This run uses the IHP SG13G2 PDK with a modified .lib file. The gates' delay, capacitance and power values were changed, so the results differ from those of the original IHP SG13G2. The other PDK files (.lef, .gds, wire RC) are unchanged.

### src/rtl/fetch_controller.sv
// fetch_controller: sequential instruction fetch with one-entry output slot.
//
// Fetches instructions from code_memory at PC. Each fetched word is held in
// a registered output slot together with the PC it came from. The slot is
// emptied when the consumer accepts the word.
//
// A jump request redirects PC and discards any instruction the consumer has
// not accepted. It wins over every other event, including a halt requested
// in the same cycle.
//
// A halt request stops fetching. The held instruction is drained first, then
// the block parks in HALTED until a jump arrives.
//
// Ports:
//   in_clk          sole clock, rising edge
//   in_reset_n      asynchronous active-low reset
//   out_mem_addr    read address to code_memory (the PC register itself)
//   in_mem_data     combinational read data for out_mem_addr
//   out_instr       registered instruction word
//   out_instr_pc    address out_instr was fetched from
//   out_instr_valid out_instr / out_instr_pc valid
//   in_instr_ready  consumer accepts out_instr this cycle
//   in_jump         one-cycle redirect request
//   in_jump_addr    redirect target
//   in_halt         one-cycle stop request
//   out_halted      high only in HALTED
//
// state  | meaning
// RUN    | fetching whenever the output slot is free
// DRAIN  | halt requested; waiting for the held instruction to leave
// HALTED | fetch stopped; only a jump resumes
module fetch_controller #(
  parameter logic [8:0] RESET_PC = 9'h000
) (
  input  logic        in_clk,
  input  logic        in_reset_n,
  output logic [8:0]  out_mem_addr,
  input  logic [15:0] in_mem_data,
  output logic [15:0] out_instr,
  output logic [8:0]  out_instr_pc,
  output logic        out_instr_valid,
  input  logic        in_instr_ready,
  input  logic        in_jump,
  input  logic [8:0]  in_jump_addr,
  input  logic        in_halt,
  output logic        out_halted
);

  typedef enum logic [1:0] {
    RUN    = 2'd0,
    DRAIN  = 2'd1,
    HALTED = 2'd2
  } state_t;

  state_t      state_q, state_d;
  logic [8:0]  pc_q, pc_d;
  logic [15:0] instr_q, instr_d;
  logic [8:0]  instr_pc_q, instr_pc_d;
  logic        valid_q, valid_d;
  logic        slot_free;

  // ready is meaningless while nothing is presented
  assign slot_free = !valid_q || in_instr_ready;

  always_ff @(posedge in_clk or negedge in_reset_n) begin
    if (!in_reset_n) begin
      state_q    <= RUN;
      pc_q       <= RESET_PC;
      instr_q    <= 16'h0000;
      instr_pc_q <= 9'h000;
      valid_q    <= 1'b0;
    end else begin
      state_q    <= state_d;
      pc_q       <= pc_d;
      instr_q    <= instr_d;
      instr_pc_q <= instr_pc_d;
      valid_q    <= valid_d;
    end
  end

  always_comb begin
    state_d    = state_q;
    pc_d       = pc_q;
    instr_d    = instr_q;
    instr_pc_d = instr_pc_q;
    valid_d    = valid_q;

    if (in_jump) begin
      // an unaccepted instruction is simply dropped
      state_d = RUN;
      pc_d    = in_jump_addr;
      valid_d = 1'b0;
    end else begin
      unique case (state_q)
        RUN: begin
          if (in_halt) begin
            // no fetch this cycle; a word accepted now must not reappear
            state_d = DRAIN;
            valid_d = valid_q && !in_instr_ready;
          end else if (slot_free) begin
            instr_d    = in_mem_data;
            instr_pc_d = pc_q;
            valid_d    = 1'b1;
            pc_d       = pc_q + 9'd1;   // wraps 1FF -> 000
          end
        end
        DRAIN: begin
          if (slot_free) begin
            state_d = HALTED;
            valid_d = 1'b0;
          end
        end
        HALTED: begin
          valid_d = 1'b0;
        end
        default: begin
          state_d = RUN;
          valid_d = 1'b0;
        end
      endcase
    end
  end

  assign out_mem_addr    = pc_q;
  assign out_instr       = instr_q;
  assign out_instr_pc    = instr_pc_q;
  assign out_instr_valid = valid_q;
  assign out_halted      = (state_q == HALTED);

endmodule

### config.mk
export PLATFORM = ihp-sg13g2
export DESIGN_NAME = fetch_controller
export DESIGN_NICKNAME = d
export VERILOG_FILES = /design/src/rtl/fetch_controller.sv
export SDC_FILE = /design/constraint.sdc
export NUM_CORES = 1
export LEC_CHECK = 0
export BUFFER_PORTS_ARGS = -buffer_cell sg13g2_buf_2
export CAP_MARGIN = 20
export CORE_UTILIZATION = 50
export CTS_CLUSTER_DIAMETER = 200
export CTS_CLUSTER_SIZE = 4
export DETAILED_ROUTE_END_ITERATION = 8
export GPL_TIMING_DRIVEN = 0
export LIB_FILES = /design/modified/sg13g2_stdcell_typ_1p20V_25C.lib
export PLACE_DENSITY = 0.79
export SLEW_MARGIN = 20
export SYNTH_ARGS = -nofsm -noshare
export SYNTH_HDL_FRONTEND = slang
export SYNTH_SLANG_ARGS = --single-unit
### constraint.sdc
create_clock -name in_clk -period 1.13 [get_ports in_clk]
set_clock_uncertainty 0.1 [all_clocks]
set_input_delay 0 -clock in_clk [delete_from_list [all_inputs] [get_ports in_clk]]
set_output_delay 0 -clock in_clk [all_outputs]
set_load 0.02 [all_outputs]
### ihp-sg13g2_excerpts/config.mk
# Excerpt of ihp-sg13g2/config.mk
# The design's config.mk overrides what is set with ?=.
export DONT_USE_CELLS += \
sg13g2_lgcp_1 \
sg13g2_sighold \
sg13g2_slgcp_1 \
sg13g2_dfrbp_2
export IO_PLACER_V ?= Metal2
export IO_PLACER_H ?= Metal3
export CORE_MARGIN ?= 17.5
export PLACE_DENSITY ?= 0.65
export MIN_ROUTING_LAYER    ?= Metal2
export MAX_ROUTING_LAYER    ?= Metal5
### ihp-sg13g2_excerpts/tech.lef
# Excerpt of ihp-sg13g2/lef/sg13g2_tech.lef
LAYER Metal1
  TYPE ROUTING ;
  DIRECTION HORIZONTAL ;
  PITCH 0.42 ;
  WIDTH 0.16 ;
END Metal1
LAYER Metal2
  TYPE ROUTING ;
  DIRECTION VERTICAL ;
  PITCH 0.48 ;
  WIDTH 0.20 ;
END Metal2
LAYER Metal3
  TYPE ROUTING ;
  DIRECTION HORIZONTAL ;
  PITCH 0.42 ;
  WIDTH 0.20 ;
END Metal3
LAYER Metal4
  TYPE ROUTING ;
  DIRECTION VERTICAL ;
  PITCH 0.48 ;
  WIDTH 0.20 ;
END Metal4
LAYER Metal5
  TYPE ROUTING ;
  DIRECTION HORIZONTAL ;
  PITCH 0.42 ;
  WIDTH 0.20 ;
END Metal5
# Excerpt of ihp-sg13g2/lef/sg13g2_stdcell.lef
SITE CoreSite
  CLASS CORE ;
  SIZE 0.48 BY 3.78 ;
END CoreSite
### ihp-sg13g2_excerpts/setRC.tcl
# Excerpt of ihp-sg13g2/setRC.tcl
# kohm/um and pF/um, for estimates until the routed wires are extracted.
set_layer_rc -layer Metal2 -resistance 2.53519E-03 -capacitance 1.69121E-04
set_layer_rc -layer Metal3 -resistance 1.54329E-03 -capacitance 1.82832E-04
set_layer_rc -layer Metal4 -resistance 6.31424E-04 -capacitance 1.66454E-04
set_layer_rc -layer Metal5 -resistance 6.84051E-04 -capacitance 8.57431E-05
set_wire_rc -signal -resistance 2.07259E-03 -capacitance 1.73072E-04
set_wire_rc -clock -resistance 2.48603E-03 -capacitance 1.44812E-04
### ihp-sg13g2_excerpts/modified/cells.lib
/* modified .lib: these are not the original PDK's values */
/* Excerpt of the modified library that the flow read. It holds, for a selection of cell families,
   the type with the most instances after synthesis of the first run. Some cells of the worst setup
   path after layout of the first run are included. Delay tables are given for some arcs of that
   path, cut to the rows and columns near its slews and loads. Where several tables fit an arc's
   edges, the slowest sets its delay; tables that set no delay on this path are left out. The other
   tables are samples, cut to their first index points. Other cells, attributes and tables are
   omitted. */
/* /design/modified/sg13g2_stdcell_typ_1p20V_25C.lib (modified) */
library (sg13g2_stdcell_typ_1p20V_25C) {
  delay_model : table_lookup;
  capacitive_load_unit (1,pf);
  leakage_power_unit : "1pW";
  time_unit : "1ns";
  voltage_unit : "1V";
  input_threshold_pct_fall : 50;
  input_threshold_pct_rise : 50;
  nom_voltage : 1.2;
  output_threshold_pct_fall : 50;
  output_threshold_pct_rise : 50;
  slew_lower_threshold_pct_fall : 20;
  slew_lower_threshold_pct_rise : 20;
  slew_upper_threshold_pct_fall : 80;
  slew_upper_threshold_pct_rise : 80;
  power_lut_template (POWER_7x7ds1) {
    variable_1 : input_transition_time;
    variable_2 : total_output_net_capacitance;
  }
  lu_table_template (TIMING_DELAY_7x7ds1) {
    variable_1 : input_net_transition;
    variable_2 : total_output_net_capacitance;
  }
  power_lut_template (passive_POWER_7x1ds1) {
    variable_1 : input_transition_time;
  }
  cell (sg13g2_a22oi_1) {
    area : 10.8486;
    cell_leakage_power : 80.5417;
    pin (Y) {
      direction : "output";
      function : "!((A1*A2)+(B1*B2))";
      timing () {
        related_pin : "A1";
        timing_sense : negative_unate;
        timing_type : combinational;
        cell_rise (TIMING_DELAY_7x7ds1) {
          index_1 ("0.0186, 0.0966");
          index_2 ("0.001, 0.0234, 0.039");
          values ( \
            "0.0329859, 0.113185, 0.168202", \
            "0.0500371, 0.133502, 0.188746" \
          );
        }
      }
    }
    pin (A1) {
      direction : "input";
      capacitance : 0.00356915;
      rise_capacitance : 0.00354266;
      fall_capacitance : 0.00359565;
    }
    pin (A2) {
      direction : "input";
      capacitance : 0.00356004;
      rise_capacitance : 0.00361912;
      fall_capacitance : 0.00350098;
    }
    pin (B1) {
      direction : "input";
      capacitance : 0.00349355;
      rise_capacitance : 0.00365131;
      fall_capacitance : 0.0033358;
    }
    pin (B2) {
      direction : "input";
      capacitance : 0.0034677;
      rise_capacitance : 0.00354061;
      fall_capacitance : 0.0033948;
    }
  }
  cell (sg13g2_buf_1) {
    area : 7.2576;
    cell_leakage_power : 118.039;
    pin (X) {
      direction : "output";
      function : "A";
      timing () {
        related_pin : "A";
        timing_sense : positive_unate;
        timing_type : combinational;
        cell_fall (TIMING_DELAY_7x7ds1) {
          index_1 ("0.0186, 0.0966");
          index_2 ("0.039, 0.0648, 0.108");
          values ( \
            "0.0870921, 0.122102, 0.180649", \
            "0.108022, 0.14306, 0.201614" \
          );
        }
      }
    }
    pin (A) {
      direction : "input";
      capacitance : 0.00205968;
      rise_capacitance : 0.00208638;
      fall_capacitance : 0.00203299;
    }
  }
  cell (sg13g2_buf_4) {
    area : 14.5152;
    pin (X) {
      direction : "output";
      function : "A";
      timing () {
        related_pin : "A";
        timing_sense : positive_unate;
        timing_type : combinational;
        cell_fall (TIMING_DELAY_7x7ds1) {
          index_1 ("0.0186, 0.0966, 0.174");
          index_2 ("0.001, 0.0936, 0.156");
          values ( \
            "0.0380912, 0.0772541, 0.098856", \
            "0.0609055, 0.100684, 0.122381", \
            "0.0759602, 0.117011, 0.138689" \
          );
        }
      }
    }
    pin (A) {
      direction : "input";
      capacitance : 0.00336896;
      rise_capacitance : 0.00351187;
      fall_capacitance : 0.00322605;
    }
  }
  cell (sg13g2_buf_8) {
    area : 23.5872;
    pin (X) {
      direction : "output";
      function : "A";
      timing () {
        related_pin : "A";
        timing_sense : positive_unate;
        timing_type : combinational;
        cell_fall (TIMING_DELAY_7x7ds1) {
          index_1 ("0.0186, 0.0966");
          index_2 ("0.001, 0.1872");
          values ( \
            "0.0384549, 0.0784362", \
            "0.0611208, 0.10184" \
          );
        }
      }
    }
    pin (A) {
      direction : "input";
      capacitance : 0.00779486;
      rise_capacitance : 0.00792505;
      fall_capacitance : 0.00766468;
    }
  }
  cell (sg13g2_dfrbpq_1) {
    area : 48.9888;
    cell_leakage_power : 285.889;
    pin (Q) {
      direction : "output";
      function : "IQ";
      timing () {
        related_pin : "CLK";
        timing_sense : non_unate;
        timing_type : rising_edge;
        cell_fall (TIMING_DELAY_7x7ds1) {
          index_1 ("0.0186, 0.0966, 0.174");
          index_2 ("0.001, 0.0234");
          values ( \
            "0.107999, 0.146383", \
            "0.134326, 0.172797", \
            "0.152024, 0.190475" \
          );
        }
      }
    }
    pin (CLK) {
      direction : "input";
      capacitance : 0.00285277;
      rise_capacitance : 0.00305843;
      fall_capacitance : 0.00261283;
      internal_power () {
        rise_power (passive_POWER_7x1ds1) {
          index_1 ("0.0186, 0.0966");
          values ( \
            "0.00784323, 0.00756895" \
          );
        }
      }
    }
    pin (D) {
      direction : "input";
      capacitance : 0.00146221;
      rise_capacitance : 0.00145182;
      fall_capacitance : 0.00147261;
    }
    pin (RESET_B) {
      direction : "input";
      capacitance : 0.00523926;
      rise_capacitance : 0.00524949;
      fall_capacitance : 0.00523073;
    }
    ff (IQ,IQN) {
      clear : "RESET_B'";
      clocked_on : "CLK";
      next_state : "D";
    }
  }
  cell (sg13g2_inv_1) {
    area : 5.4432;
    cell_leakage_power : 40.9521;
    pin (Y) {
      direction : "output";
      function : "!(A)";
      timing () {
        related_pin : "A";
        timing_sense : negative_unate;
        timing_type : combinational;
        cell_rise (TIMING_DELAY_7x7ds1) {
          index_1 ("0.0186, 0.0966, 0.174");
          index_2 ("0.001, 0.0234");
          values ( \
            "0.0176856, 0.0730113", \
            "0.0342567, 0.109546", \
            "0.042535, 0.138486" \
          );
        }
      }
    }
    pin (A) {
      direction : "input";
      capacitance : 0.00361299;
      rise_capacitance : 0.00367819;
      fall_capacitance : 0.00354779;
    }
  }
  cell (sg13g2_mux2_1) {
    area : 18.144;
    cell_leakage_power : 169.974;
    pin (X) {
      direction : "output";
      function : "(!S*A0)+(S*A1)";
      timing () {
        related_pin : "S";
        timing_sense : negative_unate;
        timing_type : combinational;
        when : "(A0 * !A1)";
        cell_rise (TIMING_DELAY_7x7ds1) {
          index_1 ("0.0186, 0.0966, 0.174");
          index_2 ("0.001, 0.0234, 0.039");
          values ( \
            "0.0681816, 0.109034, 0.134807", \
            "0.0878292, 0.128743, 0.154525", \
            "0.100048, 0.140947, 0.166681" \
          );
        }
      }
      internal_power () {
        related_pin : "S";
        rise_power (POWER_7x7ds1) {
          index_1 ("0.0186, 0.0966, 0.174");
          index_2 ("0.001, 0.0234, 0.039");
          values ( \
            "0.00662604, 0.00690388, 0.00692396", \
            "0.00655936, 0.00682311, 0.00686574", \
            "0.00653659, 0.00674865, 0.00679362" \
          );
        }
      }
    }
    pin (A0) {
      direction : "input";
      capacitance : 0.00305861;
      rise_capacitance : 0.00310531;
      fall_capacitance : 0.00301189;
    }
    pin (A1) {
      direction : "input";
      capacitance : 0.00317307;
      rise_capacitance : 0.00321959;
      fall_capacitance : 0.00312655;
    }
    pin (S) {
      direction : "input";
      capacitance : 0.00555534;
      rise_capacitance : 0.00560625;
      fall_capacitance : 0.00550443;
    }
  }
  cell (sg13g2_nand2_1) {
    area : 7.2576;
    cell_leakage_power : 87.7452;
    pin (Y) {
      direction : "output";
      function : "!(A*B)";
      timing () {
        related_pin : "A";
        timing_sense : negative_unate;
        timing_type : combinational;
        cell_rise (TIMING_DELAY_7x7ds1) {
          index_1 ("0.0186, 0.0966, 0.174");
          index_2 ("0.001, 0.0234, 0.039");
          values ( \
            "0.0165841, 0.063408, 0.0949701", \
            "0.0319051, 0.0945445, 0.127232", \
            "0.0395509, 0.119215, 0.155807" \
          );
        }
      }
      internal_power () {
        related_pin : "B";
        rise_power (POWER_7x7ds1) {
          index_1 ("0.0186, 0.0966");
          index_2 ("0.001, 0.0234");
          values ( \
            "0.00168797, 0.00181564", \
            "0.00155596, 0.00169785" \
          );
        }
      }
    }
    pin (A) {
      direction : "input";
      capacitance : 0.00271277;
      rise_capacitance : 0.00275198;
      fall_capacitance : 0.00267357;
    }
    pin (B) {
      direction : "input";
      capacitance : 0.00279943;
      rise_capacitance : 0.00291027;
      fall_capacitance : 0.00268859;
    }
  }
  cell (sg13g2_nor2b_1) {
    area : 9.072;
    cell_leakage_power : 162.823;
    pin (Y) {
      direction : "output";
      function : "!(A+!B_N)";
      timing () {
        related_pin : "A";
        timing_sense : negative_unate;
        timing_type : combinational;
        cell_rise (TIMING_DELAY_7x7ds1) {
          index_1 ("0.0186, 0.0966, 0.174");
          index_2 ("0.001, 0.0234");
          values ( \
            "0.0261383, 0.124385", \
            "0.043108, 0.150486", \
            "0.0522561, 0.175233" \
          );
        }
      }
    }
    pin (A) {
      direction : "input";
      capacitance : 0.003362;
      rise_capacitance : 0.00344699;
      fall_capacitance : 0.00327702;
    }
    pin (B_N) {
      direction : "input";
      capacitance : 0.00260582;
      rise_capacitance : 0.00264055;
      fall_capacitance : 0.0025711;
    }
  }
  cell (sg13g2_o21ai_1) {
    area : 9.072;
    cell_leakage_power : 149.435;
    pin (Y) {
      direction : "output";
      function : "!((A1+A2)*B1)";
      timing () {
        related_pin : "A1";
        timing_sense : negative_unate;
        timing_type : combinational;
        cell_rise (TIMING_DELAY_7x7ds1) {
          index_1 ("0.0186, 0.0966, 0.174");
          index_2 ("0.001, 0.0234, 0.039");
          values ( \
            "0.0534732, 0.178902, 0.264787", \
            "0.0762786, 0.204826, 0.290938", \
            "0.0911072, 0.227012, 0.313439" \
          );
        }
      }
    }
    pin (A1) {
      direction : "input";
      capacitance : 0.00354013;
      rise_capacitance : 0.00363739;
      fall_capacitance : 0.00344287;
    }
    pin (A2) {
      direction : "input";
      capacitance : 0.00350763;
      rise_capacitance : 0.00370392;
      fall_capacitance : 0.00331134;
    }
    pin (B1) {
      direction : "input";
      capacitance : 0.00337011;
      rise_capacitance : 0.0034646;
      fall_capacitance : 0.00327562;
    }
  }
  cell (sg13g2_or2_1) {
    area : 9.072;
    pin (X) {
      direction : "output";
      function : "(A+B)";
      timing () {
        related_pin : "A";
        timing_sense : positive_unate;
        timing_type : combinational;
        cell_fall (TIMING_DELAY_7x7ds1) {
          index_1 ("0.0186, 0.0966");
          index_2 ("0.001, 0.0234");
          values ( \
            "0.0778918, 0.132196", \
            "0.102554, 0.157549" \
          );
        }
      }
    }
    pin (A) {
      direction : "input";
      capacitance : 0.00214781;
      rise_capacitance : 0.00213959;
      fall_capacitance : 0.00215603;
    }
    pin (B) {
      direction : "input";
      capacitance : 0.00199849;
      rise_capacitance : 0.0020436;
      fall_capacitance : 0.00195338;
    }
  }
  cell (sg13g2_or4_2) {
    area : 16.3296;
    cell_leakage_power : 129.265;
    pin (X) {
      direction : "output";
      function : "(A+B+C+D)";
    }
    pin (A) {
      direction : "input";
      capacitance : 0.00223409;
      rise_capacitance : 0.00224338;
      fall_capacitance : 0.00222479;
    }
    pin (B) {
      direction : "input";
      capacitance : 0.00217076;
      rise_capacitance : 0.0021987;
      fall_capacitance : 0.00214283;
    }
    pin (C) {
      direction : "input";
      capacitance : 0.00214324;
      rise_capacitance : 0.00218563;
      fall_capacitance : 0.00210086;
    }
    pin (D) {
      direction : "input";
      capacitance : 0.00206891;
      rise_capacitance : 0.00216038;
      fall_capacitance : 0.00197746;
    }
  }
  cell (sg13g2_xnor2_1) {
    area : 14.5152;
    cell_leakage_power : 220.087;
    pin (Y) {
      direction : "output";
      function : "!(A^B)";
      timing () {
        related_pin : "A";
        timing_sense : non_unate;
        timing_type : combinational;
        cell_rise (TIMING_DELAY_7x7ds1) {
          index_1 ("0.0186, 0.0966, 0.174");
          index_2 ("0.001, 0.0234, 0.039");
          values ( \
            "0.0320937, 0.109985, 0.163045", \
            "0.0483433, 0.128964, 0.182239", \
            "0.0584378, 0.145357, 0.199091" \
          );
        }
      }
    }
    pin (A) {
      direction : "input";
      capacitance : 0.00545314;
      rise_capacitance : 0.00548533;
      fall_capacitance : 0.00542094;
    }
    pin (B) {
      direction : "input";
      capacitance : 0.00493566;
      rise_capacitance : 0.00495632;
      fall_capacitance : 0.004915;
    }
  }
}
The following results are with the modified .lib, not the original.
# After elaboration in Yosys (flattened, before gate mapping)
# Cells that the tools add are included.
# word_totals
word_cells,39
input_bits,30
regBits,37
out_inout_bits,36
# op_classes
n_reduce_logical,11
addsub,1
muxes,13
n_eq_ne,7
bitwise,2
# op_table
op,n
$mux W9,4
$add A9 B1 Y9 const B,1
$mux W2,3
$ne A3 B3 Y1 const B,2
$pmux W2 S3,1
$reduce_and A3 Y1,2
$mux W1,4
$ne A2 B2 Y1 const B,2
$ne A4 B4 Y1 const B,1
$reduce_and A4 Y1,1
$reduce_bool A2 Y1,2
$eq A2 B1 Y1 const B,1
$eq A2 B2 Y1 const B,1
$logic_not A1 Y1,2
$logic_not A2 Y1,1
$not A1 Y1,2
$pmux W1 S2,1
$reduce_and A2 Y1,1
$logic_and A1 B1 Y1,1
$logic_or A1 B1 Y1,1

# Depth between registers and ports, before layout
# Gate-level depths: netlist of the first run.
# depth
depth_word,6
ltp_mapped,6
depth_no_buf,4

# Least setup slack after synthesis of the first run
# Ideal clock, no wire load.
# synth_timing
kind,register to register
startpoint,register state_q[0]
endpoint,"register pc_q[3], in the netlist out_mem_addr[3]"
stages_incl_launch_ff,6
required_ns,0.949
setup_time_ns,0.081
path_buffers,1
arrival_ns,0.649
setup_slack_ns,0.300
synth_period_minus_slack_ns,0.830
cell_sequence,dfrbpq_1 or2_1 buf_4 nor4_2 mux2_2 a21o_1
# synth_between
elab_chain_len,3
# synth_lines
element,line,text
"start, declared",55,"state_t state_q, state_d;"
"start signal, assigned",73,state_q <= state_d;
$logic_not A2 Y1,94,unique case (state_q)
$reduce_bool A2 Y1 (no line),-,
$reduce_and A3 Y1 (no line),-,
"end signal, assigned",74,pc_q <= pc_d;
"end, declared",56,"logic [8:0] pc_q, pc_d;"
# No other way between the ends.
# A chain may end at the register's enable or synchronous reset.

# Worst setup path in the final report of the first run
# layout_timing
startpoint,register state_q[0]
endpoint,"register instr_q[7], in the netlist out_instr[7]"
# layout_between
elab_chain_len,2
# layout_lines
element,line,text
$logic_not A2 Y1,94,
$reduce_and A4 Y1 (no line),-,
"end signal, assigned",75,instr_q <= instr_d;
"end, declared",57,"logic [15:0] instr_q, instr_d;"
# No other way between the ends.

# Use of the excerpt's cells after synthesis of the first run
# synth_cells_by_type
cell_type,n,area_um2
dfrbpq_1,37,1812.6
mux2_1,23,417.3
nand2_1,9,65.3
nor2b_1,7,63.5
o21ai_1,5,45.4
xnor2_1,4,58.1
a22oi_1,4,43.4
buf_1,4,29.0
buf_8,2,47.2
buf_4,2,29.0
inv_1,2,10.9
or4_2,1,16.3
or2_1,1,9.1
types not in the excerpt (11),37,379.2
all cells,138,3026.3

# Worst setup path after layout of the first run, arc by arc
# Loads are pin plus wire capacitance. Wire resistance can move a delay away from a plain table lookup.
# layout_launch
kind,register to register
launch_clock_arrival_ns,0.1241
# layout_path_arcs
cell_type,arc,edge_in_out,input_wire_delay_ns,input_transition_ns,load_cap_pF,arc_delay_ns,out_arrival_ns
dfrbpq_1,CLK to Q,rise to fall,0.0000,0.0239,0.0208,0.1435,0.2676
or2_1,A to X,fall to fall,0.0002,0.0500,0.0052,0.0981,0.3659
buf_4,A to X,fall to fall,0.0001,0.0282,0.0273,0.0519,0.4178
or4_2,D to X,fall to fall,0.0003,0.0211,0.0042,0.1638,0.5820
buf_4,A to X,fall to fall,0.0000,0.0452,0.0115,0.0503,0.6324
buf_2,A to X,fall to fall,0.0001,0.0150,0.0617,0.0832,0.7157
buf_8,A to X,fall to fall,0.0009,0.0626,0.0211,0.0556,0.7721
buf_1,A to X,fall to fall,0.0002,0.0150,0.0579,0.1108,0.8831
mux2_1,S to X,fall to rise,0.0005,0.1118,0.0054,0.0982,0.9818
# layout_path_end
arrival_ns,0.9818
required_ns,1.0744
setup_slack_ns,0.0925

The following results are with the modified .lib, not the original.
==> flow_summary.rst, run 1 <==
.. list-table::
   :header-rows: 1

   * - Metric
     - Value
   * - Number of well-tap cells placed
     - 0
   * - Clock insertion delay at the later pin of the skew report
     - 130 ps
   * - Largest voltage drop on the vdd net
     - 0.00504 V
   * - Cell area power density
     - 675 nW/µm²
   * - Total count of hold-check failures in the final report
     - 0
   * - Post-route clock period utilization
     - 0.918
   * - Last element of the critical path
     - out_instr[7]
   * - Number of distinct library cells after synthesis
     - 24
   * - Worst path arrival time
     - 980 ps
   * - RR Startpoint
     - state_q[0]
   * - Post-Route Setup TNS
     - 0 ps
   * - Initial antenna violation count
     - 0
   * - Area of the die
     - 12700 µm²
   * - Clk Tree Root Cell
     - sg13g2_buf_4
   * - Element type at the critical path end
     - register
   * - FMAX
     - 964 MHz
   * - FF-to-FF End
     - out_instr[7]
   * - Overall fraction of global-route tracks in use
     - 0.0759
   * - Final global-route overflow total
     - 0
   * - Post-synthesis sequential area ratio
     - 0.599
   * - Type of the worst min-delay path
     - input pin to async pin
   * - Critical path class
     - register to register
   * - Register-to-register path setup slack
     - a little over 90 ps
   * - Time the worst path needs with I/O delays and setup
     - between 1000 and 1500 ps
   * - WP depth
     - 8
   * - Placed instance count
     - 214
   * - Warning count from the yosys run
     - 1
   * - Number of antenna-violating nets in the routed design
     - 0
   * - Drc violations
     - 0
   * - Number of antenna repair diodes
     - 0
   * - Vias in the first global route
     - 1538
   * - Sw Pwr
     - 0.814 mW
   * - Synth Instances
     - 138
   * - Number of buffers created by CTS
     - 9
   * - Post-layout instance count excluding filler cells
     - 258
   * - Overall power of the completed layout
     - 2.95 mW
   * - # Max-Cap Violations
     - 0
   * - Initial DRT Pass Iterations
     - 4
   * - NumNets Final
     - 287
   * - Commonest cells after routing, fill and taps aside
     - sg13g2_buf_2, sg13g2_dfrbpq_1, sg13g2_dlygate4sd3_1
   * - Total of flip-flops plus latches after synthesis
     - 37
   * - Sequential group share of total power
     - 0.551
   * - Max FO, Critical Path
     - 8
   * - Total of fill cells in the finished design
     - 229
   * - Slowest Stage Delay on Critical Path
     - 160 ps
   * - Mapped Area
     - 3030 µm²
   * - Net count after synthesis
     - 168
   * - Buffer levels on the longest clock path
     - 2
   * - Critical Path Source Type
     - register
   * - Final setup violation count
     - 0
   * - Fraction of power consumed by combinational cells
     - 0.245
   * - Cell-internal power
     - 2.14 mW
   * - Pins Over Slew Limit
     - 0
   * - Critical path cell sequence
     - or2_1 > buf_4 > or4_2 > buf_4 > buf_2 > buf_8 > buf_1 > mux2_1
   * - Top-level I/O count
     - 66
   * - Clock Sinks
     - 37
   * - Leak Pwr
     - 107 nW
   * - Area share of the largest cell type after synthesis
     - 0.599
   * - Mapped Avg Cell Area
     - about 22 µm²
   * - Top cell type by total area after synthesis
     - sg13g2_dfrbpq_1
   * - Floorplan die height
     - between 100 and 150 µm
   * - TritonCTS clock tree
     - done
   * - Leading post-synthesis cells by cell area
     - sg13g2_dfrbpq_1, sg13g2_mux2_1, sg13g2_nand2_1
   * - Worst EP required
     - 1070 ps
   * - IO Port Bufs
     - 64
   * - Via total after detailed routing
     - 1433
   * - Detail-routed via count per cell
     - about 5.6
   * - Placed wire-length estimate
     - 4850 µm
   * - Core region area
     - approximately 6000 µm²
   * - Maximum number of pins on one net before global-route repair
     - 9
   * - Dpl cell area
     - 3690 µm²
   * - Number of cell rows
     - 20
   * - Wire length of the first global-routing pass
     - 10300 µm
   * - Commonest non-fill, non-tap cell in the layout
     - sg13g2_buf_2
   * - Share of total power in the clock network
     - 0.203
   * - Slowest library cell on the worst path
     - sg13g2_or4_2
   * - Effective utilization at floorplan
     - 0.518
   * - Max-fanout violation count
     - 0
   * - Clock Pin Slew Worst Setup and Hold Paths
     - roughly 20 ps
   * - Buffers & Inverters on Critical Path
     - 5
   * - Reg2reg path depth
     - 8
   * - Post-route cell area
     - 4370 µm²
   * - Result of the run
     - completed
   * - Starting DRC count in detailed routing
     - between 100 and 150
   * - Total Wirelength
     - ~6700 µm
   * - Fraction of final layout cells sized beyond drive strength 1
     - 0.337
   * - Switching part of the total power
     - 0.276
   * - Wirelength per Cell
     - between 20 and 30 µm
   * - Die X
     - 113 µm
   * - Kind of cell adding the most delay to the critical path
     - buffers and inverters
   * - Area growth from synthesis to final layout
     - 44.3%
   * - Worst setup path startpoint
     - state_q[0]
   * - Number of levels the H-tree was split into
     - 3
   * - Placer Congestion
     - 0.499
   * - Slew HR
     - 0.904
   * - RSZ-0062 raised after global routing
     - false
   * - CP most frequent cell
     - sg13g2_buf_4
   * - Pin slew with the least headroom to its limit
     - 242 ps
logic make-up (layout without fill, tap and decap cells):
group	Yosys count	in the layout	synth area share
and+or+nand+nor	48	48	0.144
AOI/OAI and AO/OA	14	14	0.0479
DFF	37	37	0.599
xor gates and xnor gates	4	4	0.0192
buffers and inverters	10	130	0.0384
muxes	25	25	0.151
state kept, by name, indices dropped and copies added, names as in the netlist:
| register | cells |
|---|---|
| state_q | 2 |
| out_instr_valid | 1 |
| out_instr_pc | 9 |
| out_instr | 16 |
| out_mem_addr | 9 |
layer usage:
metal | vias to the layer above | GRT usage | wire length, µm
Metal3 | 30 | 0.109 | 2820
Metal2 | 651 | 0.206 | 3720
Metal4 | 0 | 0.00153 | 205
Metal1 | 752 | - | -
Metal5 | - | 0 | 0
power by group through the flow:
| stage | combinational, mW | clock [mW] | sequential (mW) |
|---|---|---|---|
| after detailed placement | 0.671 | 0 | 1.64 |
| after global routing | 0.783 | 0.669 | 1.65 |
| after floorplan | 0.220 | 0 | 1.77 |
| after global placement | 0.647 | 0 | 1.62 |
| after CTS | 0.730 | 0.615 | 1.63 |
| final | 0.724 | 0.600 | 1.63 |
worst min path at each step:
stage / from / endpoint / slack, ps / depth (start not counted)
2_1_floorplan: in_reset_n / out_instr[0] / -30 / 0
3_3_place_gp: in_jump_addr[2] / out_mem_addr[2] / 10 / 3
3_5_place_dp: in_jump_addr[0] / out_mem_addr[0] / 10 / 3
4_1_cts: in_reset_n / out_instr_pc[4] / 20 / 2
5_1_grt: in_reset_n / out_instr_pc[4] / 20 / 2
6_report: in_reset_n / out_instr[9] / 30 / 2
Yosys cell counts (all sizes together):
| cell type | n |
|---|---|
| nand2b | 6 |
| dfrbpq | 37 |
| buf | 8 |
| nor2b | 8 |
| inv | 2 |
| a21oi | 2 |
| xnor2 | 4 |
| or4 | 1 |
| or2 | 1 |
| mux2 | 25 |
| nor2 | 7 |
| o21ai | 5 |
| a21o | 3 |
| nor3 | 5 |
| nand3b | 1 |
| nand3 | 7 |
| nand2 | 9 |
| a22oi | 4 |
| nor4 | 3 |
final cells by class:
type / instances / area (µm²) / share of cell area
Multi-Input combinational cell: 91 / 1100 / 0.251
Inverter: 2 / 10.9 / 0.00249
Sequential cell: 37 / 1810 / 0.415
Clock buffer: 12 / 174 / 0.0399
Buffer: 8 / 105 / 0.0241
Timing Repair Buffer: 108 / 1170 / 0.267
repair_timing:
item,in CTS,in global routing
resized for setup,0,1
hold endpoints to repair,27,0
setup endpoints to repair,0,4
hold buffers,29,0
setup buffers,0,3
metrics by stage:
stage | worst slack, ps | hold WS, ps | utilization
floorplan | 300 | -32.1 | -
global placement | 225 | 10.4 | 0.617
detailed placement | 37.3 | 12.4 | 0.632
CTS | 3.73 | 17.4 | 0.743
global route | 61.4 | 20.2 | 0.748
finish | 92.5 | 28.6 | 0.748
No activity file was read; power rests on OpenSTA's default activity.
==> run 2, diff against run 1 <==
--- a/config.mk
+++ b/config.mk
@@ -5,15 +5,17 @@
 export SDC_FILE = /design/constraint.sdc
 export NUM_CORES = 1
 export LEC_CHECK = 0
+export ABC_AREA = 1
 export BUFFER_PORTS_ARGS = -buffer_cell sg13g2_buf_2
 export CAP_MARGIN = 20
-export CORE_UTILIZATION = 50
+export CORE_UTILIZATION = 49
 export CTS_CLUSTER_DIAMETER = 200
 export CTS_CLUSTER_SIZE = 4
 export DETAILED_ROUTE_END_ITERATION = 8
+export GPL_ROUTABILITY_DRIVEN = 0
 export GPL_TIMING_DRIVEN = 0
 export LIB_FILES = /design/modified/sg13g2_stdcell_typ_1p20V_25C.lib
-export PLACE_DENSITY = 0.79
+export PLACE_DENSITY = 0.78
 export SLEW_MARGIN = 20
 export SYNTH_ARGS = -nofsm -noshare
 export SYNTH_HDL_FRONTEND = slang
The following results are with the modified .lib, not the original.
==> run 2 against run 1 <==
Against the previous run: cell count increased by 0.78%; via count decreased by 2.4%; critical path type unchanged; critical path depth decreased by 1; utilization decreased by 0.91 points; wire length decreased by 4.5%.
==> flow_summary.rst, run 2 <==
.. list-table::
   :header-rows: 1

   * - Metric
     - Value
   * - Result of the run
     - completed
   * - Initial antenna violation count
     - 0 (unchanged)
   * - Number of gates given a new drive strength after cts
     - 0 (unchanged)
   * - FF-to-FF End
     - out_mem_addr[7]
   * - Worst EP required
     - 1070 ps (about the same)
   * - Worst path arrival time
     - 910 ps (-70 ps)
   * - Max-fanout violation count
     - 0 (unchanged)
   * - Commonest cells after routing, fill and taps aside
     - sg13g2_buf_2, sg13g2_dfrbpq_1, sg13g2_dlygate4sd3_1
   * - Number of buffers created by CTS
     - 9 (unchanged)
   * - Fraction of power consumed by combinational cells
     - 0.333 (+0.088)
   * - Number of levels the H-tree was split into
     - 3 (unchanged)
   * - Core region area
     - 5810 µm² (-0.62%)
   * - Post-route clock period utilization
     - 0.853 (-0.0652)
   * - Pin slew with the least headroom to its limit
     - 174 ps (-67.6 ps)
   * - Element type at the critical path end
     - register
   * - Pins Over Slew Limit
     - 0 (unchanged)
   * - Commonest non-fill, non-tap cell in the layout
     - sg13g2_buf_2
   * - Drc violations
     - 0 (unchanged)
   * - Origin of the worst min-delay path
     - in_instr_ready
   * - Critical Path Source Type
     - register
   * - Type of the worst min-delay path
     - input pin to register
   * - Via total after detailed routing
     - 1399 (-2.4%)
   * - Pre-CTS setup slack
     - 220 ps (+183 ps)
   * - Die X
     - 112 µm (-0.44%)
   * - Maximum number of pins on one net before global-route repair
     - 9 (unchanged)
   * - TritonCTS clock tree
     - done
   * - Final setup violation count
     - 0 (unchanged)
   * - Clk Tree Root Cell
     - sg13g2_buf_4
   * - RSZ-0062 raised after global routing
     - false
   * - Time the worst path needs with I/O delays and setup
     - 964 ps (-73.7 ps)
   * - Total Wirelength
     - 6440 µm (-4.5%)
   * - Leak Pwr
     - 104 nW (-2.6%)
   * - Most instantiated flip-flop cell in the synthesis netlist
     - sg13g2_dfrbpq_1
   * - RR Startpoint
     - out_instr_valid
   * - Clock Pin Slew Worst Setup and Hold Paths
     - 20 ps (about the same)
   * - Placed wire-length estimate
     - 4770 µm (-1.5%)
   * - Fraction of final layout cells sized beyond drive strength 1
     - 0.331 (-0.00644)
   * - Area of the die
     - 12600 µm² (-0.88%)
   * - Number of well-tap cells placed
     - 0 (unchanged)
   * - Post-synthesis sequential area ratio
     - 0.619 (+0.0200)
   * - Critical path class
     - register to register
   * - Top cell type by total area after synthesis
     - sg13g2_dfrbpq_1
   * - Post-synth top cells
     - sg13g2_dfrbpq_1, sg13g2_nand2_1, sg13g2_mux2_1
   * - Warning count from the yosys run
     - 1 (unchanged)
   * - Top-level I/O count
     - 66 (unchanged)
   * - Total of flip-flops plus latches after synthesis
     - 37 (unchanged)
   * - Floorplan die height
     - 112 µm (-0.44%)
   * - IO Port Bufs
     - 65 (+1.6%)
   * - Sequential group share of total power
     - 0.516 (-0.035)
   * - Detail-routed via count per cell
     - 5.38 (-3.1%)
   * - Register-to-register path setup slack
     - 170 ps (+70 ps)
   * - Overall fraction of global-route tracks in use
     - 0.0739 (-0.00202)
   * - Sw Pwr
     - 1.27 mW (+57%)
   * - Clock insertion delay at the later pin of the skew report
     - 120 ps (about the same)
   * - NumNets Final
     - 289 (+0.70%)
   * - # Max-Cap Violations
     - 0 (unchanged)
   * - Max FFs per register
     - 16 (unchanged)
   * - Wire length of the first global-routing pass
     - 10000 µm (-2.7%)
   * - Mapped Avg Cell Area
     - 20.8 µm² (-5.3%)
   * - Number of cell rows
     - 20 (unchanged)
   * - Starting DRC count in detailed routing
     - 105 (+2.9%)
   * - Wirelength per Cell
     - 24.8 µm (-5.3%)
   * - Area growth from synthesis to final layout
     - 46.4%
   * - Post-Route Setup TNS
     - 0 ps (unchanged)
   * - Setup slack after layout
     - 166 ps (+73.7 ps)
   * - Number of antenna-violating nets in the routed design
     - 0 (unchanged)
   * - FMAX
     - 1040 MHz (+7.6%)
   * - Area share of the largest cell type after synthesis
     - 0.619 (+0.0200)
   * - Net count after synthesis
     - 171 (+1.8%)
   * - Largest voltage drop on the vdd net
     - 0.00461 V (-8.5%)
   * - Effective utilization at floorplan
     - 0.504 (-0.0136)
   * - Leading post-synthesis cells by cell area
     - sg13g2_dfrbpq_1, sg13g2_mux2_1, sg13g2_nand2_1
   * - Number of antenna repair diodes
     - 0 (unchanged)
   * - Cell area power density
     - 915 nW/µm² (+35%)
   * - End point of the most critical hold path
     - state_q[1]
   * - Buffer levels on the longest clock path
     - 2 (unchanged)
   * - Max FO, Critical Path
     - 8 (unchanged)
   * - Number of distinct library cells after synthesis
     - 25 (+4.2%)
   * - Total count of hold-check failures in the final report
     - 0 (unchanged)
   * - Vias in the first global route
     - 1492 (-3.0%)
   * - Slew HR
     - 0.931 (+0.0270)
   * - Final global-route overflow total
     - 0 (unchanged)
   * - Cell-internal power
     - 2.65 mW (+24%)
   * - Mapped Area
     - 2930 µm² (-3.2%)
   * - Clock Sinks
     - 37 (unchanged)
   * - Synth Instances
     - 141 (+2.2%)
   * - Initial DRT Pass Iterations
     - 4 (unchanged)
   * - Worst Hold Path Cells
     - 5
   * - Share of total power in the clock network
     - 0.152 (-0.051)
   * - Reg2reg path depth
     - 7 (-1)
   * - Switching part of the total power
     - 0.325 (+0.0490)
   * - Dominant cell by count in the synthesized netlist
     - sg13g2_dfrbpq_1
run 2: routing by layer:
layer   share of wire  wire length (µm)  track usage
Metal5              0                 0            0
Metal4          0.038               242            0
Metal2           0.53              3420        0.197
Metal3           0.43              2780        0.110
run 2: critical path, cell delays in order, from the launching register on:
cell	delay, ps
sg13g2_dfrbpq_1	130
sg13g2_nor2b_1	110
sg13g2_inv_1	100
sg13g2_a21oi_2	60
sg13g2_buf_1	100
sg13g2_a22oi_1	40
sg13g2_dlygate4sd3_1	230
sg13g2_nand2_1	20
run 2: per-stage QoR:
| stage | cell area, µm² | cells | hold slack (ps) | total power, mW | util |
|---|---|---|---|---|---|
| after global placement | 3520 | 206 | 17.9 | 3.20 | 0.606 |
| final | 4290 | 260 | 56.7 | 3.92 | 0.738 |
| after global routing | 4290 | 260 | 68.8 | 4.16 | 0.738 |
| after CTS | 4290 | 260 | 31.1 | 3.95 | 0.738 |
| after floorplan | 2930 | 141 | -32.1 | 2.72 | - |
| after detailed placement | 3590 | 216 | 17.2 | 3.27 | 0.618 |
run 2: timing repair:
action	in CTS	in global routing
hold endpoints to repair	28	0
hold buffers	32	0
setup buffers	0	0
run 2: cell families after synthesis:
| kind of cell | synth area share |
|---|---|
| flip-flops | 0.619 |
| AND/OR/NAND/NOR | 0.124 |
| multiplexers | 0.118 |
| AO/OA/AOI/OAI | 0.0793 |
| XOR/XNOR | 0.0198 |
| buffers and inverters | 0.0397 |
run 2: final cells by class:
cell class | instances | area [µm²]
plain buffers | 5 | 54.4
clock buffers | 12 | 174
fillers | 252 | 1520
inverters | 11 | 61.7
multi-input cells | 88 | 1000
repair buffers | 107 | 1180
flip-flops and latches | 37 | 1810
run 2: worst max path at each step:
stage	start	endpoint	slack (ps)
final	out_instr_valid	out_mem_addr[7]	170
after floorplan	out_mem_addr[1]	out_mem_addr[8]	360
after detailed placement	out_instr_valid	out_instr_pc[1]	220
after global routing	out_instr_valid	out_instr_pc[1]	110
after CTS	out_instr_valid	out_mem_addr[7]	200
after global placement	out_mem_addr[1]	out_mem_addr[8]	330
run 2: power by group through the flow:
stage	Clock, mW	Sequential [mW]	Combinational, mW
finish	0.595	2.02	1.30
global route	0.666	2.07	1.42
CTS	0.609	2.03	1.32
detailed placement	0	2.04	1.23
global placement	0	2.00	1.20
floorplan	0	2.28	0.435
==> run 3, diff against run 2 <==
--- a/config.mk
+++ b/config.mk
@@ -8,6 +8,7 @@
 export ABC_AREA = 1
 export BUFFER_PORTS_ARGS = -buffer_cell sg13g2_buf_2
 export CAP_MARGIN = 20
+export CORE_ASPECT_RATIO = 1.5
 export CORE_UTILIZATION = 49
 export CTS_CLUSTER_DIAMETER = 200
 export CTS_CLUSTER_SIZE = 4
@@ -16,7 +17,6 @@
 export GPL_TIMING_DRIVEN = 0
 export LIB_FILES = /design/modified/sg13g2_stdcell_typ_1p20V_25C.lib
 export PLACE_DENSITY = 0.78
-export SLEW_MARGIN = 20
 export SYNTH_ARGS = -nofsm -noshare
 export SYNTH_HDL_FRONTEND = slang
 export SYNTH_SLANG_ARGS = --single-unit
The following results are with the modified .lib, not the original.
==> run 3 against run 2 <==
Against the previous run: sequential power about the same; first-iteration DRC count decreased by 17%; worst setup slack improved by 1.8 ps; global-route usage increased by 0.17 points; fmax increased by 0.18%; critical endpoint unchanged.
==> flow_summary.rst, run 3 (synthesized netlist as in run 2, its figures left out) <==
.. list-table::
   :header-rows: 1

   * - Metric
     - Value
   * - Total count of hold-check failures in the final report
     - 0 (unchanged)
   * - Kind of cell adding the most delay to the critical path
     - buffers and inverters
   * - Final setup violation count
     - 0 (unchanged)
   * - Drc violations
     - 0 (unchanged)
   * - Max-fanout violation count
     - 0 (unchanged)
   * - Via total after detailed routing
     - 1467 (+4.9%)
   * - Fraction of final layout cells sized beyond drive strength 1
     - 0.332 (+0.00128)
   * - Clock Sinks
     - 37 (unchanged)
   * - WP depth
     - 7 (unchanged)
   * - Final Core Density
     - 0.753 (+0.0144)
   * - Element type at the critical path end
     - register
   * - FMAX
     - 1040 MHz (+0.18%)
   * - Leak Pwr
     - 101 nW (-3.1%)
   * - Core region area
     - 5660 µm² (-2.5%)
   * - Slowest Stage Delay on Critical Path
     - 230 ps (about the same)
   * - RSZ-0062 raised after global routing
     - false
   * - Placed wire-length estimate
     - 4980 µm (+4.3%)
   * - CTS hold repair buffers
     - 30 (-6.3%)
   * - Initial DRT Pass Iterations
     - 4 (unchanged)
   * - Area of the die
     - 12700 µm² (+0.89%)
   * - Number of well-tap cells placed
     - 0 (unchanged)
   * - Register-to-register path setup slack
     - 170 ps (about the same)
   * - Buffer levels on the longest clock path
     - 2 (unchanged)
   * - Critical path cell sequence
     - nor2b_1 > inv_1 > a21oi_2 > buf_1 > a22oi_1 > dlygate4sd3_1 > nand2_1
   * - Result of the run
     - completed
   * - Pin slew with the least headroom to its limit
     - 184 ps (+9.39 ps)
   * - Max FFs per register
     - 16 (unchanged)
   * - Worst path arrival time
     - 900 ps (about the same)
   * - IO Port Bufs
     - 65 (unchanged)
   * - Pins Over Slew Limit
     - 0 (unchanged)
   * - FF-to-FF End
     - out_mem_addr[7]
   * - Detail-routed via count per cell
     - 5.66 (+5.3%)
   * - Floorplan die height
     - 130 µm (+15%)
   * - Wire length of the first global-routing pass
     - 10300 µm (+2.9%)
   * - Cell area power density
     - 922 nW/µm² (+0.80%)
   * - TritonCTS clock tree
     - done
   * - Number of antenna-violating nets in the routed design
     - 0 (unchanged)
   * - Total Wirelength
     - 6680 µm (+3.6%)
   * - Final global-route overflow total
     - 0 (unchanged)
   * - # Max-Cap Violations
     - 0 (unchanged)
   * - Worst EP required
     - 1070 ps (about the same)
   * - Slowest library cell on the worst path
     - sg13g2_dlygate4sd3_1
   * - Time the worst path needs with I/O delays and setup
     - 962 ps (-1.76 ps)
   * - NumNets Final
     - 288 (-0.35%)
   * - Worst setup path startpoint
     - out_instr_valid
   * - Critical Path Source Type
     - register
   * - Total of fill cells in the finished design
     - 225 (-11%)
   * - Vias in the first global route
     - 1531 (+2.6%)
   * - Overall fraction of global-route tracks in use
     - 0.0756 (+0.00168)
   * - Buffers & Inverters on Critical Path
     - 3 (unchanged)
   * - Number of cell rows
     - 24 (+20%)
   * - Initial antenna violation count
     - 0 (unchanged)
   * - Post-Route Setup TNS
     - 0 ps (unchanged)
   * - Last element of the critical path
     - out_mem_addr[7]
   * - Top-level I/O count
     - 66 (unchanged)
   * - Count of buffers added by post-CTS timing repair for setup
     - 0 (unchanged)
   * - Starting DRC count in detailed routing
     - 87 (-17%)
   * - Clock insertion delay at the later pin of the skew report
     - 120 ps (about the same)
   * - Commonest non-fill, non-tap cell in the layout
     - sg13g2_buf_2
   * - Clk Tree Root Cell
     - sg13g2_buf_4
   * - Max FO, Critical Path
     - 8 (unchanged)
   * - Clock Pin Slew Worst Setup and Hold Paths
     - 20 ps (about the same)
   * - Number of buffers created by CTS
     - 9 (unchanged)
   * - Number of antenna repair diodes
     - 0 (unchanged)
   * - Wirelength per Cell
     - 25.8 µm (+4.0%)
   * - Die X
     - 98.1 µm (-13%)
   * - RR Startpoint
     - out_instr_valid
   * - Commonest cells after routing, fill and taps aside
     - sg13g2_buf_2, sg13g2_dfrbpq_1, sg13g2_dlygate4sd3_1
   * - Number of gates given a new drive strength after cts
     - 0 (unchanged)
   * - Critical path class
     - register to register
   * - Post-route clock period utilization
     - 0.851 (-0.00156)
   * - Largest voltage drop on the vdd net
     - 0.00738 V (+60%)
   * - Reg2reg path depth
     - 7 (unchanged)
   * - Number of levels the H-tree was split into
     - 3 (unchanged)
   * - Area growth from synthesis to final layout
     - 45.5%
   * - Type of the worst min-delay path
     - input pin to async pin
   * - Maximum number of pins on one net before global-route repair
     - 9 (unchanged)
   * - Slew HR
     - 0.927 (-0.00374)
   * - Effective utilization at floorplan
     - 0.517 (+0.0129)
run 3: cell types whose count changed in the layout (fill, tap and decap cells not counted), sizes merged:
cell,change
dlygate4sd3,-2
buf,+1
run 3: cell type report:
cell class              instances  area (µm²)  share of cell area
flip-flops and latches         37        1810               0.425
repair buffers                106        1160               0.272
multi-input cells              88        1000               0.235
clock buffers                  12         174              0.0409
inverters                      11        61.7              0.0145
plain buffers                   5        54.4              0.0128
run 3: power breakdown:
part,switching (mW),internal [mW]
Sequential,0.239,1.79
Clock,0.290,0.299
Combinational,0.765,0.548
run 3: per-stage QoR:
stage	instance area [µm²]	std cells	hold WS (ps)	power, mW	setup WS [ps]
final	4260	259	25.5	3.93	168
after detailed placement	3600	217	19.1	3.28	202
after global placement	3520	206	18.0	3.20	314
after CTS	4260	259	5.45	3.95	177
after floorplan	2930	141	-32.1	2.72	360
after global routing	4260	259	20.2	4.17	133
run 3: metal layers:
| layer | vias to the layer above | GRT usage | share of wire | routed length (µm) |
|---|---|---|---|---|
| Metal4 | 0 | 0 | 0.033 | 220 |
| Metal5 | - | 0 | 0 | 0 |
| Metal1 | 750 | - | - | - |
| Metal3 | 41 | 0.108 | 0.39 | 2630 |
| Metal2 | 676 | 0.204 | 0.57 | 3820 |
run 3: worst min path at each step:
stage / start / end / cells past startpoint / slack (ps)
2_1_floorplan: in_reset_n / out_instr[0] / 0 / -30
3_3_place_gp: in_mem_data[7] / out_instr[7] / 2 / 20
3_5_place_dp: in_mem_data[0] / out_instr[0] / 2 / 20
4_1_cts: in_instr_ready / state_q[0] / 5 / 5
5_1_grt: in_instr_ready / state_q[0] / 5 / 20
6_report: in_reset_n / out_mem_addr[0] / 2 / 30
